$ cat config.mk
export PLATFORM = ihp-sg13g2
export DESIGN_NAME = clk_stable_seq
export DESIGN_NICKNAME = d
export VERILOG_FILES = /design/src/rtl/clk_stable_seq.sv
export SDC_FILE = /design/constraint.sdc
export NUM_CORES = 1
export LEC_CHECK = 0
export BUFFER_PORTS_ARGS = -buffer_cell sg13g2_buf_2
export CAP_MARGIN = 20
export CORE_ASPECT_RATIO = 0.75
export CORE_MARGIN = 20
export CORE_UTILIZATION = 35
export CTS_CLUSTER_SIZE = 4
export DETAILED_ROUTE_END_ITERATION = 12
export PLACE_DENSITY = 0.52
export SLEW_MARGIN = 25
export SYNTH_ARGS = -nofsm -noshare
export SYNTH_HDL_FRONTEND = slang
export SYNTH_SLANG_ARGS = --single-unit
$ cat constraint.sdc
create_clock -name iClk -period 1.1 [get_ports iClk]
set_input_delay 0 -clock iClk [delete_from_list [all_inputs] [get_ports iClk]]
set_output_delay 0 -clock iClk [all_outputs]
set_load 0.005 [all_outputs]
$ cat src/rtl/clk_stable_seq.sv
// ---------------------------------------------------------------------------
// clk_stable_seq
//
// Purpose:
//    Sequences the platform clock bring-up. After the clock-enable stage drops
//    the platform clocks OE#, a microsecond lock timer runs before the clocks
//    are declared stable. While stable, a second timer qualifies the CPU BCLK5
//    output. Losing the clocks while the main VR is still good is latched as a
//    sticky fault.
//
// Ports:
//    iClk          system clock, the only clock of the block
//    iRst_n        asynchronous active-low reset
//    i1uSCE        one-iClk-wide pulse every microsecond
//    iClksOe_n     platform clocks OE# (FM_PLD_CLKS_OE_N)
//    iBclk5Oe_n    CPU BCLK5 OE# (FM_CPU_BCLK5_OE_N)
//    iMainVRPwrgd  main VR power-good
//    iClrFault     single-cycle pulse clearing oClkFault
//    oClkStable    platform clocks settled
//    oBclk5Stable  BCLK5 settled (only ever set while oClkStable is set)
//    oClkFault     sticky flag for unexpected clock loss
//    oSeqState     current main FSM state encoding
//
// All inputs are already synchronous to iClk; no synchronizers are added.
// ---------------------------------------------------------------------------
module clk_stable_seq #(
   parameter logic [9:0] LOCK_US  = 10'd500,
   parameter logic [9:0] BCLK5_US = 10'd100
) (
   input  logic       iClk,
   input  logic       iRst_n,
   input  logic       i1uSCE,
   input  logic       iClksOe_n,
   input  logic       iBclk5Oe_n,
   input  logic       iMainVRPwrgd,
   input  logic       iClrFault,
   output logic       oClkStable,
   output logic       oBclk5Stable,
   output logic       oClkFault,
   output logic [1:0] oSeqState
);

   typedef enum logic [1:0] {
      IDLE      = 2'b00,
      WAIT_LOCK = 2'b01,
      STABLE    = 2'b10,
      ILLEGAL   = 2'b11
   } seqState_t;

   // A zero delay would never let the counters match, so it means one tick.
   localparam logic [9:0] LOCK_TGT  = (LOCK_US  == 10'd0) ? 10'd1 : LOCK_US;
   localparam logic [9:0] LOCK_LAST = LOCK_TGT - 10'd1;
   localparam logic [9:0] BCLK_TGT  = (BCLK5_US == 10'd0) ? 10'd1 : BCLK5_US;

   seqState_t  state_q;
   logic [9:0] lockCnt_q;
   logic       clkStable_q;
   logic [9:0] bclkCnt_q;
   logic [9:0] bclkCnt_d;
   logic       bclk5Stable_q;
   logic       bclk5Stable_d;
   logic       clkFault_q;
   logic       clkFault_d;
   logic       leaveStable;
   logic       bclkRun;

   // Leaving STABLE is decided from the current inputs so that the BCLK5
   // qualification drops on the same edge as oClkStable and can never outlive it.
   assign leaveStable = (state_q == STABLE) && iClksOe_n;
   assign bclkRun     = (state_q == STABLE) && !iClksOe_n && !iBclk5Oe_n;

   // Main sequencer: state, lock timer and registered oClkStable together.
   // The lock timer only advances on microsecond ticks and stops at the target
   // because the FSM leaves WAIT_LOCK on the final tick.
   always_ff @(posedge iClk or negedge iRst_n) begin
      if (!iRst_n) begin
         state_q     <= IDLE;
         lockCnt_q   <= 10'd0;
         clkStable_q <= 1'b0;
      end else begin
         case (state_q)
            IDLE: begin
               lockCnt_q   <= 10'd0;
               clkStable_q <= 1'b0;
               if (!iClksOe_n) begin
                  state_q <= WAIT_LOCK;
               end
            end
            WAIT_LOCK: begin
               if (iClksOe_n) begin
                  state_q     <= IDLE;
                  lockCnt_q   <= 10'd0;
                  clkStable_q <= 1'b0;
               end else if (i1uSCE) begin
                  lockCnt_q <= lockCnt_q + 10'd1;
                  if (lockCnt_q == LOCK_LAST) begin
                     state_q     <= STABLE;
                     clkStable_q <= 1'b1;
                  end
               end
            end
            STABLE: begin
               if (iClksOe_n) begin
                  state_q     <= IDLE;
                  lockCnt_q   <= 10'd0;
                  clkStable_q <= 1'b0;
               end else begin
                  clkStable_q <= 1'b1;
               end
            end
            default: begin
               state_q     <= IDLE;
               lockCnt_q   <= 10'd0;
               clkStable_q <= 1'b0;
            end
         endcase
      end
   end

   // Fault set wins over a simultaneous clear; an orderly power-down (VR
   // already gone) is not a fault.
   always_comb begin
      clkFault_d = clkFault_q;
      if (leaveStable && iMainVRPwrgd) begin
         clkFault_d = 1'b1;
      end else if (iClrFault) begin
         clkFault_d = 1'b0;
      end
   end

   // BCLK5 timer counts ticks only while qualified and saturates at the target.
   always_comb begin
      bclkCnt_d = 10'd0;
      if (bclkRun) begin
         bclkCnt_d = bclkCnt_q;
         if (i1uSCE && (bclkCnt_q != BCLK_TGT)) begin
            bclkCnt_d = bclkCnt_q + 10'd1;
         end
      end
      bclk5Stable_d = bclkRun && (bclkCnt_d == BCLK_TGT);
   end

   // Registers for the fault flag and the BCLK5 timer.
   always_ff @(posedge iClk or negedge iRst_n) begin
      if (!iRst_n) begin
         clkFault_q    <= 1'b0;
         bclkCnt_q     <= 10'd0;
         bclk5Stable_q <= 1'b0;
      end else begin
         clkFault_q    <= clkFault_d;
         bclkCnt_q     <= bclkCnt_d;
         bclk5Stable_q <= bclk5Stable_d;
      end
   end

   assign oClkStable   = clkStable_q;
   assign oBclk5Stable = bclk5Stable_q;
   assign oClkFault    = clkFault_q;
   assign oSeqState    = state_q;

endmodule

* After elaboration in Yosys (flattened, before gate mapping) *
Index checks and enable logic that the tools add are counted.

storage, ports and cells
  output and inout port bits = 5
  bits in registers = 25
  bits of input ports = 7
  word-level logic and storage cells = 49

operators by class
  equality and inequality tests = 9
  multiplexer cells = 19
  reductions and logical operators = 13
  $add $sub $neg = 2

operators by type and width
  operator               number
  $mux 10                5
  $add 10x1->10 const B  2
  $pmux 10 s2            1
  $eq 10x7->1 const B    1
  $eq 10x9->1 const B    1
  $mux 2                 5
  $ne 10x7->1 const B    1
  $logic_and 1x1->1      6
  $mux 1                 6
  $ne 3x3->1 const B     2
  $pmux 2 s3             1
  $ne 2x2->1 const B     2
  $reduce_and 2->1       2
  $reduce_and 4->1       1
  $eq 2x1->1 const B     1
  $eq 2x2->1 const B     1
  $logic_not 1->1        2
  $logic_not 2->1        1
  $pmux 1 s2             1
  $reduce_bool 2->1      1

* Longest topological paths before layout *
Gate-level depths: netlist of the first run.

  depth in word-level cells = 6
  depth in mapped cells = 6
  gate-level depth less buffers = 4

* Least setup slack after synthesis of the first run *
OpenSTA, ideal clock, no wires.

  path type = reg-to-reg
  start = register bclkCnt_q[0]
  end = register bclk5Stable_q, in the netlist oBclk5Stable
  cell stages (with the launch flop) = 6
  arrival time = 857 ps
  path buffers = 1
  data required time = 966 ps
  slack = 109 ps
  cell sequence = dfrbpq_1 -> and3_1 -> buf_8 -> nand4_1 -> mux2_1 -> nor4_2

on the way
  word-level cells in the longest chain between the ends = 6
  elaborated cells between the ends (all ways) = 7
  those cells by class = 1 x add/sub; 2 x eq/ne; 2 x mux; 2 x reduce/logical

RTL lines
  item                                                                   RTL line  RTL
  from (decl)                                                            58        logic [9:0] bclkCnt_q;
  from (signal assigned)                                                 151       bclkCnt_q <= bclkCnt_d;
  parallel branches: the longest is 2 deep, another holds $add 10x1->10  n/a
  $mux 10 *                                                              136       if (i1uSCE && (bclkCnt_q != BCLK_TGT)) begin
  $mux 10 *                                                              134       if (bclkRun) begin
  $eq 10x7->1 *                                                          140       bclk5Stable_d = bclkRun && (bclkCnt_d == BCLK_TGT);
  $logic_and 1x1->1 *                                                    140
  via bclk5Stable_d                                                      61        logic bclk5Stable_d;
  to (signal assigned)                                                   152       bclk5Stable_q <= bclk5Stable_d;
  to (decl)                                                              60        logic bclk5Stable_q;

Mark *: on every way through the listed nets, which the timed path passes.
A chain may end at the register's enable or synchronous reset.

* Worst setup path in the final report of the first run *
  start = register state_q[1], in the netlist oSeqState[1]
  end = register lockCnt_q[9]

on the way
  word-level cells in the longest chain between the ends = 3
  elaborated cells between the ends (all ways) = 6
  those cells by class = 4 x eq/ne; 1 x mux; 1 x reduce/logical

RTL lines
  item                                                              RTL line  RTL
  from (decl)                                                       55        seqState_t state_q;
  from (signal assigned)                                            77        state_q <= IDLE;
  from (signal assigned)                                            86        state_q <= WAIT_LOCK;
  from (signal assigned)                                            91        state_q <= IDLE;
  $eq 2x1->1 / $eq 2x2->1 (equally long branches)                   81        case (state_q)
  $ne 3x3->1 (no source line) / $ne 2x2->1 (equally long branches)  n/a
  $reduce_and 2->1 (no source line)                                 n/a
  to (signal assigned)                                              95        lockCnt_q <= lockCnt_q + 10'd1;
  to (decl)                                                         56        logic [9:0] lockCnt_q;

Parallel ways exist; a longest one is shown, timed or not.

==> results of run 1 <==
-- synth_stat cells (5+ instances only) --
master / instances
a21oi_1: 8
dfrbpq_1: 25
mux2_1: 5
xor2_1: 7
nand4_1: 6
xnor2_1: 5
nand2_1: 11
o21ai_1: 8
nand3_1: 6
inv_1: 7
nor2_1: 20
a22oi_1: 5
-- sequential cells by signal, summed over array words and instances, names as in the netlist --
signal	flops
bclkCnt_q	10
lockCnt_q	10
oBclk5Stable	1
oClkFault	1
oClkStable	1
oSeqState	2
-- final timing paths --
path | start | endpoint | slack, ns
max | oSeqState[1] | lockCnt_q[9] | 0.09
min | iRst_n | oSeqState[1] | 0.04
max reg2reg | oSeqState[1] | lockCnt_q[9] | 0.09
min reg2reg | oClkFault | oClkFault | 0.29
max in group asynchronous | iRst_n | lockCnt_q[1] | 0.74
min in group iClk | iBclk5Oe_n | bclkCnt_q[9] | 0.04
-- per-layer routing --
metal,vias to the layer above,global-route usage
Metal5,-,0
Metal4,0,0
Metal3,2,0.0728
Metal2,475,0.0816
Metal1,588,-
-- cells by family (layout without fill, tap and decap cells) --
kind of cell / count (synthesis) / in the layout / share of synthesized area
buf+inv: 11 / 46 / 0.0410
compound gates: 22 / 22 / 0.0872
mux: 5 / 5 / 0.0373
simple gates: 70 / 70 / 0.260
flops: 25 / 25 / 0.503
xor+xnor: 12 / 12 / 0.0716
-- report_power, final --
group          internal, mW  switching, mW
Sequential             1.23        0.00329
Clock                 0.176          0.199
Combinational        0.0261         0.0375
Total                  1.43          0.240
-- final cells by class --
| type | count | area (um^2) |
|---|---|---|
| clock buffer | 5 | 72.6 |
| clock inverter | 3 | 16.3 |
| fill | 405 | 3780 |
| inverter | 7 | 38.1 |
| multi-input combinational | 109 | 1110 |
| sequential | 25 | 1220 |
| timing repair buffer | 31 | 288 |
-- timing repair --
action                                 4_1_cts  5_1_grt
hold buffers                                 3        0
endpoints found under the hold margin        6        0
gates resized for setup                      0        0
setup buffers                                0        2
setup endpoints to repair                    0        3
-- metrics by stage --
step	total power, mW	setup WS [ns]
after floorplan	1.27	0.109
after global placement	1.30	0.121
after detailed placement	1.30	0.0966
after CTS	1.68	0.0604
after global routing	1.73	0.0154
final	1.67	0.0854
==> results.sh, run 1 <==
export IMPL_status="complete, no violations"
export IMPL_finalCritPeriodShare=0.922
export IMPL_synth_nets=152
export IMPL_mostFrequentLayoutCell="dfrbpq_1"
export IMPL_dp_hpwl_mm=3.00
export IMPL_cp_slowest_cell="dfrbpq_1"
export IMPL_cap_violations=0
export IMPL_syn_avg_cell_area_um2=16.8
export IMPL_layout_cells_most_common_list="dfrbpq_1, nor2_1, buf_1, buf_2, nand2_1"
export IMPL_top_layer_used="Metal4"
export IMPL_stdcell_area_um2=2750
export IMPL_hold_violations=0
export IMPL_ys_warn_count=1
export IMPL_crit_chain="nand2b_1 -> o21ai_1 -> nor4_1 -> mux2_1"
export IMPL_tritoncts="done"
export IMPL_cp_num_cells=4
export IMPL_setup_viol=0
export IMPL_ios=12
export IMPL_fin_nets=186
export IMPL_clock_sinks=25
export IMPL_setup_worst_path_class="reg -> reg"
export IMPL_grt_max_degree=9
export IMPL_holdCritPathClass="in -> async"
export IMPL_clk_pin_slew_worst_paths_ns=0.05
export IMPL_post_route_util=0.421
export IMPL_start_util=0.372
export IMPL_drc_errors=0
export IMPL_place_area_um2=2590
export IMPL_avgRoutedWirePerCell_um=21.5
export IMPL_wl_mm=3.88
export IMPL_finalSetupTns_ns=0
export IMPL_gr_total_overflow=0
export IMPL_metal2Wirelength_mm=1.81
export IMPL_ys_seq_elements=25
export IMPL_yosys_top_cells_area="dfrbpq_1, nor2_1, xor2_1"
export IMPL_crit_path_end_kind="flip-flop"
export IMPL_dp_cells=167
export IMPL_crit_arrival_ns=1.09
export IMPL_dr_pass1_iters=4
export IMPL_skew_ns=0.00581
export IMPL_antenna_cells=0
export IMPL_clk_latency_ns=0.19
export IMPL_whs_ns=0.0444
export IMPL_tightest_slew_ns=0.266
export IMPL_drive_gt1_frac=0.111
export IMPL_drv_slew=0
export IMPL_place_gp_congestion=0.468
export IMPL_antenna_found_initial=0
export IMPL_synth_ff_type="dfrbpq_1"
export IMPL_final_antenna_net_count=0
export IMPL_yosys_area_top_type_share=0.503
export IMPL_viasPerCell=5.92
export IMPL_grt_util_all_layers=0.0385
export IMPL_numCtsBuffers=5
export IMPL_row_count=18
export IMPL_drt_iter0_drc=24
export IMPL_fmax_mhz=986
export IMPL_drv_fanout=0
export IMPL_leakage_nw=247
export IMPL_clock_path_buffers=2
export IMPL_ir_drop_uv=4430
export IMPL_port_buffers=11
export IMPL_cp_num_buf_inv=0
export IMPL_vias=1065
export IMPL_grt_pass1_wl_mm=6.61
export IMPL_metal3RoutedLength_mm=2.04
export IMPL_die_h_um=112
export IMPL_syn_area_um2=2430
export IMPL_dieWidth_um=136
export IMPL_rsz0062_at_grt="no"
export IMPL_powerDensity_nw_per_um2=607
export IMPL_grt_pass1_vias=1161
export IMPL_start_kind="flip-flop"
export IMPL_fin_crit_ns=1.01
export IMPL_yosysTopAreaCell="dfrbpq_1"
export IMPL_syn_to_final_growth_pct=13.0
export IMPL_cpPeakStageDelay_ns=0.24
export IMPL_core_area_um2=6530
export IMPL_cts_root_buf="buf_4"
export IMPL_metal4_length_um=25
export IMPL_critPathMaxFanout=6
export IMPL_layout_cells_non_filler=180
export IMPL_yosysSeqAreaShare=0.503
export IMPL_cp_top_family="simple AND/OR/NAND/NOR gates"
export IMPL_dieArea_um2=15300
export IMPL_htreeDepth=2
export IMPL_synth_cells=145
export IMPL_cp_required_ns=1.18
export IMPL_synth_cell_type_count=25
export IMPL_reg2reg_depth=4
export IMPL_max_slew_margin=0.894
export IMPL_nWellTaps=0
Note: power is estimated with default switching activity, not from simulation.
==> run 2: changes to the inputs <==
Settings changed: ABC_AREA from default to 1, PLACE_DENSITY 0.52 to 0.53.
==> results.sh, run 2 <==
export IMPL_switching_share=0.204
export IMPL_clock_sinks=25
export IMPL_synthSimpleGateAreaFrac=0.315
export IMPL_synth_ff_type="dfrbpq_1"
export IMPL_yosysMostFrequentCell="nor2_1"
export IMPL_final_seq_area_um2=1230
export IMPL_max_slew_margin=0.906
export IMPL_numCtsBuffers=5
export IMPL_drt_iter0_drc=33
export IMPL_fmax_mhz=921
export IMPL_antenna_cells=0
export IMPL_dp_hpwl_mm=2.91
export IMPL_yosys_area_top_type_share=0.542
export IMPL_drc_errors=0
export IMPL_synth_comb_area_leader="simple AND/OR/NAND/NOR gates"
export IMPL_gr_total_overflow=0
export IMPL_finalSetupTns_ns=0
export IMPL_nWellTaps=0
export IMPL_cap_violations=0
export IMPL_fin_crit_ns=1.09
export IMPL_synth_cell_type_count=20
export IMPL_critPathMaxFanout=3
export IMPL_p_seq_frac=0.671
export IMPL_fillCellCount=374
export IMPL_powerDensity_nw_per_um2=776
export IMPL_fin_nets=200
export IMPL_synth_xor_area_share=0
export IMPL_cts_root_buf="buf_4"
export IMPL_synth_compound_area_frac=0.0819
export IMPL_drv_slew=0
export IMPL_die_h_um=110
export IMPL_yosysTopAreaCell="dfrbpq_1"
export IMPL_leakage_nw=211
export IMPL_ys_seq_elements=25
export IMPL_port_buffers=11
export IMPL_hold_violations=0
export IMPL_syn_avg_cell_area_um2=15.0
export IMPL_power_switching_mw=0.426
export IMPL_multi_input_area_um2=943
export IMPL_place_gp_congestion=0.504
export IMPL_drive_gt1_frac=0.227
export IMPL_htreeDepth=2
export IMPL_dieArea_um2=14600
export IMPL_tightest_slew_ns=0.236
export IMPL_pwr_share_clk=0.178
export IMPL_clk_pin_slew_worst_paths_ns=0.05
export IMPL_dr_pass1_iters=4
export IMPL_avgRoutedWirePerCell_um=19.1
export IMPL_yosys_top_cells_area="dfrbpq_1, nor2_1, nand2_1"
export IMPL_grt_pass1_wl_mm=6.11
export IMPL_grt_pass1_vias=1126
export IMPL_crit_arrival_ns=1.16
export IMPL_syn_area_um2=2260
export IMPL_p_int_mw=1.66
export IMPL_row_count=17
export IMPL_finalCritPeriodShare=0.987
export IMPL_syn_to_final_growth_pct=19.2
export IMPL_clock_path_buffers=2
export IMPL_cp_required_ns=1.18
export IMPL_final_antenna_net_count=0
export IMPL_grt_util_all_layers=0.0373
export IMPL_vias=1055
export IMPL_grt_max_degree=9
export IMPL_synth_cells=151
export IMPL_rsz0062_at_grt="yes"
export IMPL_holdCritPathClass="in -> reg"
export IMPL_start_kind="flip-flop"
export IMPL_clk_latency_ns=0.19
export IMPL_viasPerCell=5.44
export IMPL_setup_viol=0
export IMPL_p_total_mw=2.09
export IMPL_tritoncts="done"
export IMPL_ir_drop_uv=3280
export IMPL_antenna_found_initial=0
export IMPL_status="complete, no violations"
export IMPL_core_area_um2=5950
export IMPL_ys_warn_count=1
export IMPL_whs_ns=0.0390
export IMPL_ios=12
export IMPL_dieWidth_um=133
export IMPL_synthMuxAreaShare=0
export IMPL_crit_path_end_kind="flip-flop"
export IMPL_synth_nets=158
export IMPL_comb_power_share=0.151
export IMPL_synth_top_cells_by_count="nor2_1, dfrbpq_1, inv_1, nand2_1, a21oi_1"
export IMPL_wl_mm=3.70
export IMPL_skew_ns=0.00181
export IMPL_mostFrequentLayoutCell="inv_1"
export IMPL_start_util=0.380
export IMPL_yosysSeqAreaShare=0.542
export IMPL_setup_worst_path_class="reg -> reg"
export IMPL_layout_cells_most_common_list="inv_1, dfrbpq_1, nor2_1, buf_1, nand2_1"
export IMPL_drv_fanout=0
==> run 2: power by group through the flow <==
stage	Combinational, mW	Sequential, mW	Clock (mW)
after floorplan	0.166	1.41	0
after global placement	0.290	1.41	0
after detailed placement	0.289	1.41	0
after CTS	0.302	1.39	0.388
after global routing	0.358	1.41	0.421
final	0.315	1.40	0.372
==> run 2: area by class of cell <==
class | instances | share of cell area
Sequential cell | 25 | 0.456
Inverter | 25 | 0.0512
Timing Repair Buffer | 35 | 0.110
Clock buffer | 5 | 0.0269
Multi-Input combinational cell | 101 | 0.350
Clock inverter | 3 | 0.00606
==> run 2: routing by layer <==
layer   GRT usage  wire (um)  vias up
Metal1          -          -      583
Metal2     0.0795       1690      464
Metal3     0.0703       1990        8
Metal4          0         12        0
Metal5          0          0        -
==> run 2: worst paths after layout <==
kind / startpoint / end / slack [ns] / depth (start not counted)
worst min register to register: lockCnt_q[5] / lockCnt_q[5] / 0.29 / 2
worst max-delay path: bclkCnt_q[0] / oBclk5Stable / 0.01 / 8
max in group asynchronous: iRst_n / oClkStable / 0.75 / 2
worst min-delay path: iBclk5Oe_n / bclkCnt_q[5] / 0.04 / 4
min in group asynchronous: iRst_n / bclkCnt_q[5] / 0.05 / 1
worst max register to register: bclkCnt_q[0] / oBclk5Stable / 0.01 / 8
==> run 2: repair_timing <==
| action | in CTS | in global routing |
|---|---|---|
| setup buffers | 2 | 1 |
| endpoints found under the setup margin | 1 | 10 |
| pin swaps | 1 | 2 |
| resized for setup | 1 | 14 |
| endpoints found under the hold margin | 1 | 0 |
| hold buffers | 2 | 0 |
==> run 2: per-stage QoR <==
stage	util	setup WS, ns	cell area, um^2	std cells
floorplan	-	0.0177	2260	151
global placement	0.420	-0.0271	2500	181
detailed placement	0.420	-0.0260	2500	181
CTS	0.443	0.00296	2640	193
global route	0.453	-0.0862	2690	194
finish	0.453	0.0143	2690	194
==> run 2: cells by family (layout without fill, tap and decap cells) <==
| group | count (synthesis) | after routing |
|---|---|---|
| AND/OR/NAND/NOR | 81 | 81 |
| flip-flops | 25 | 25 |
| AO/OA/AOI/OAI | 20 | 20 |
| buffers and inverters | 25 | 68 |
==> run 2: worst max-delay path: stages, from the launching register on <==
cell and delay [ns]:
dfrbpq_1 0.19, nand3_1 0.13, nor2b_2 0.10, nand4_1 0.16
buf_1 0.12, nor2_2 0.06, nor2_2 0.04, nor3_2 0.11
nor3_2 0.06
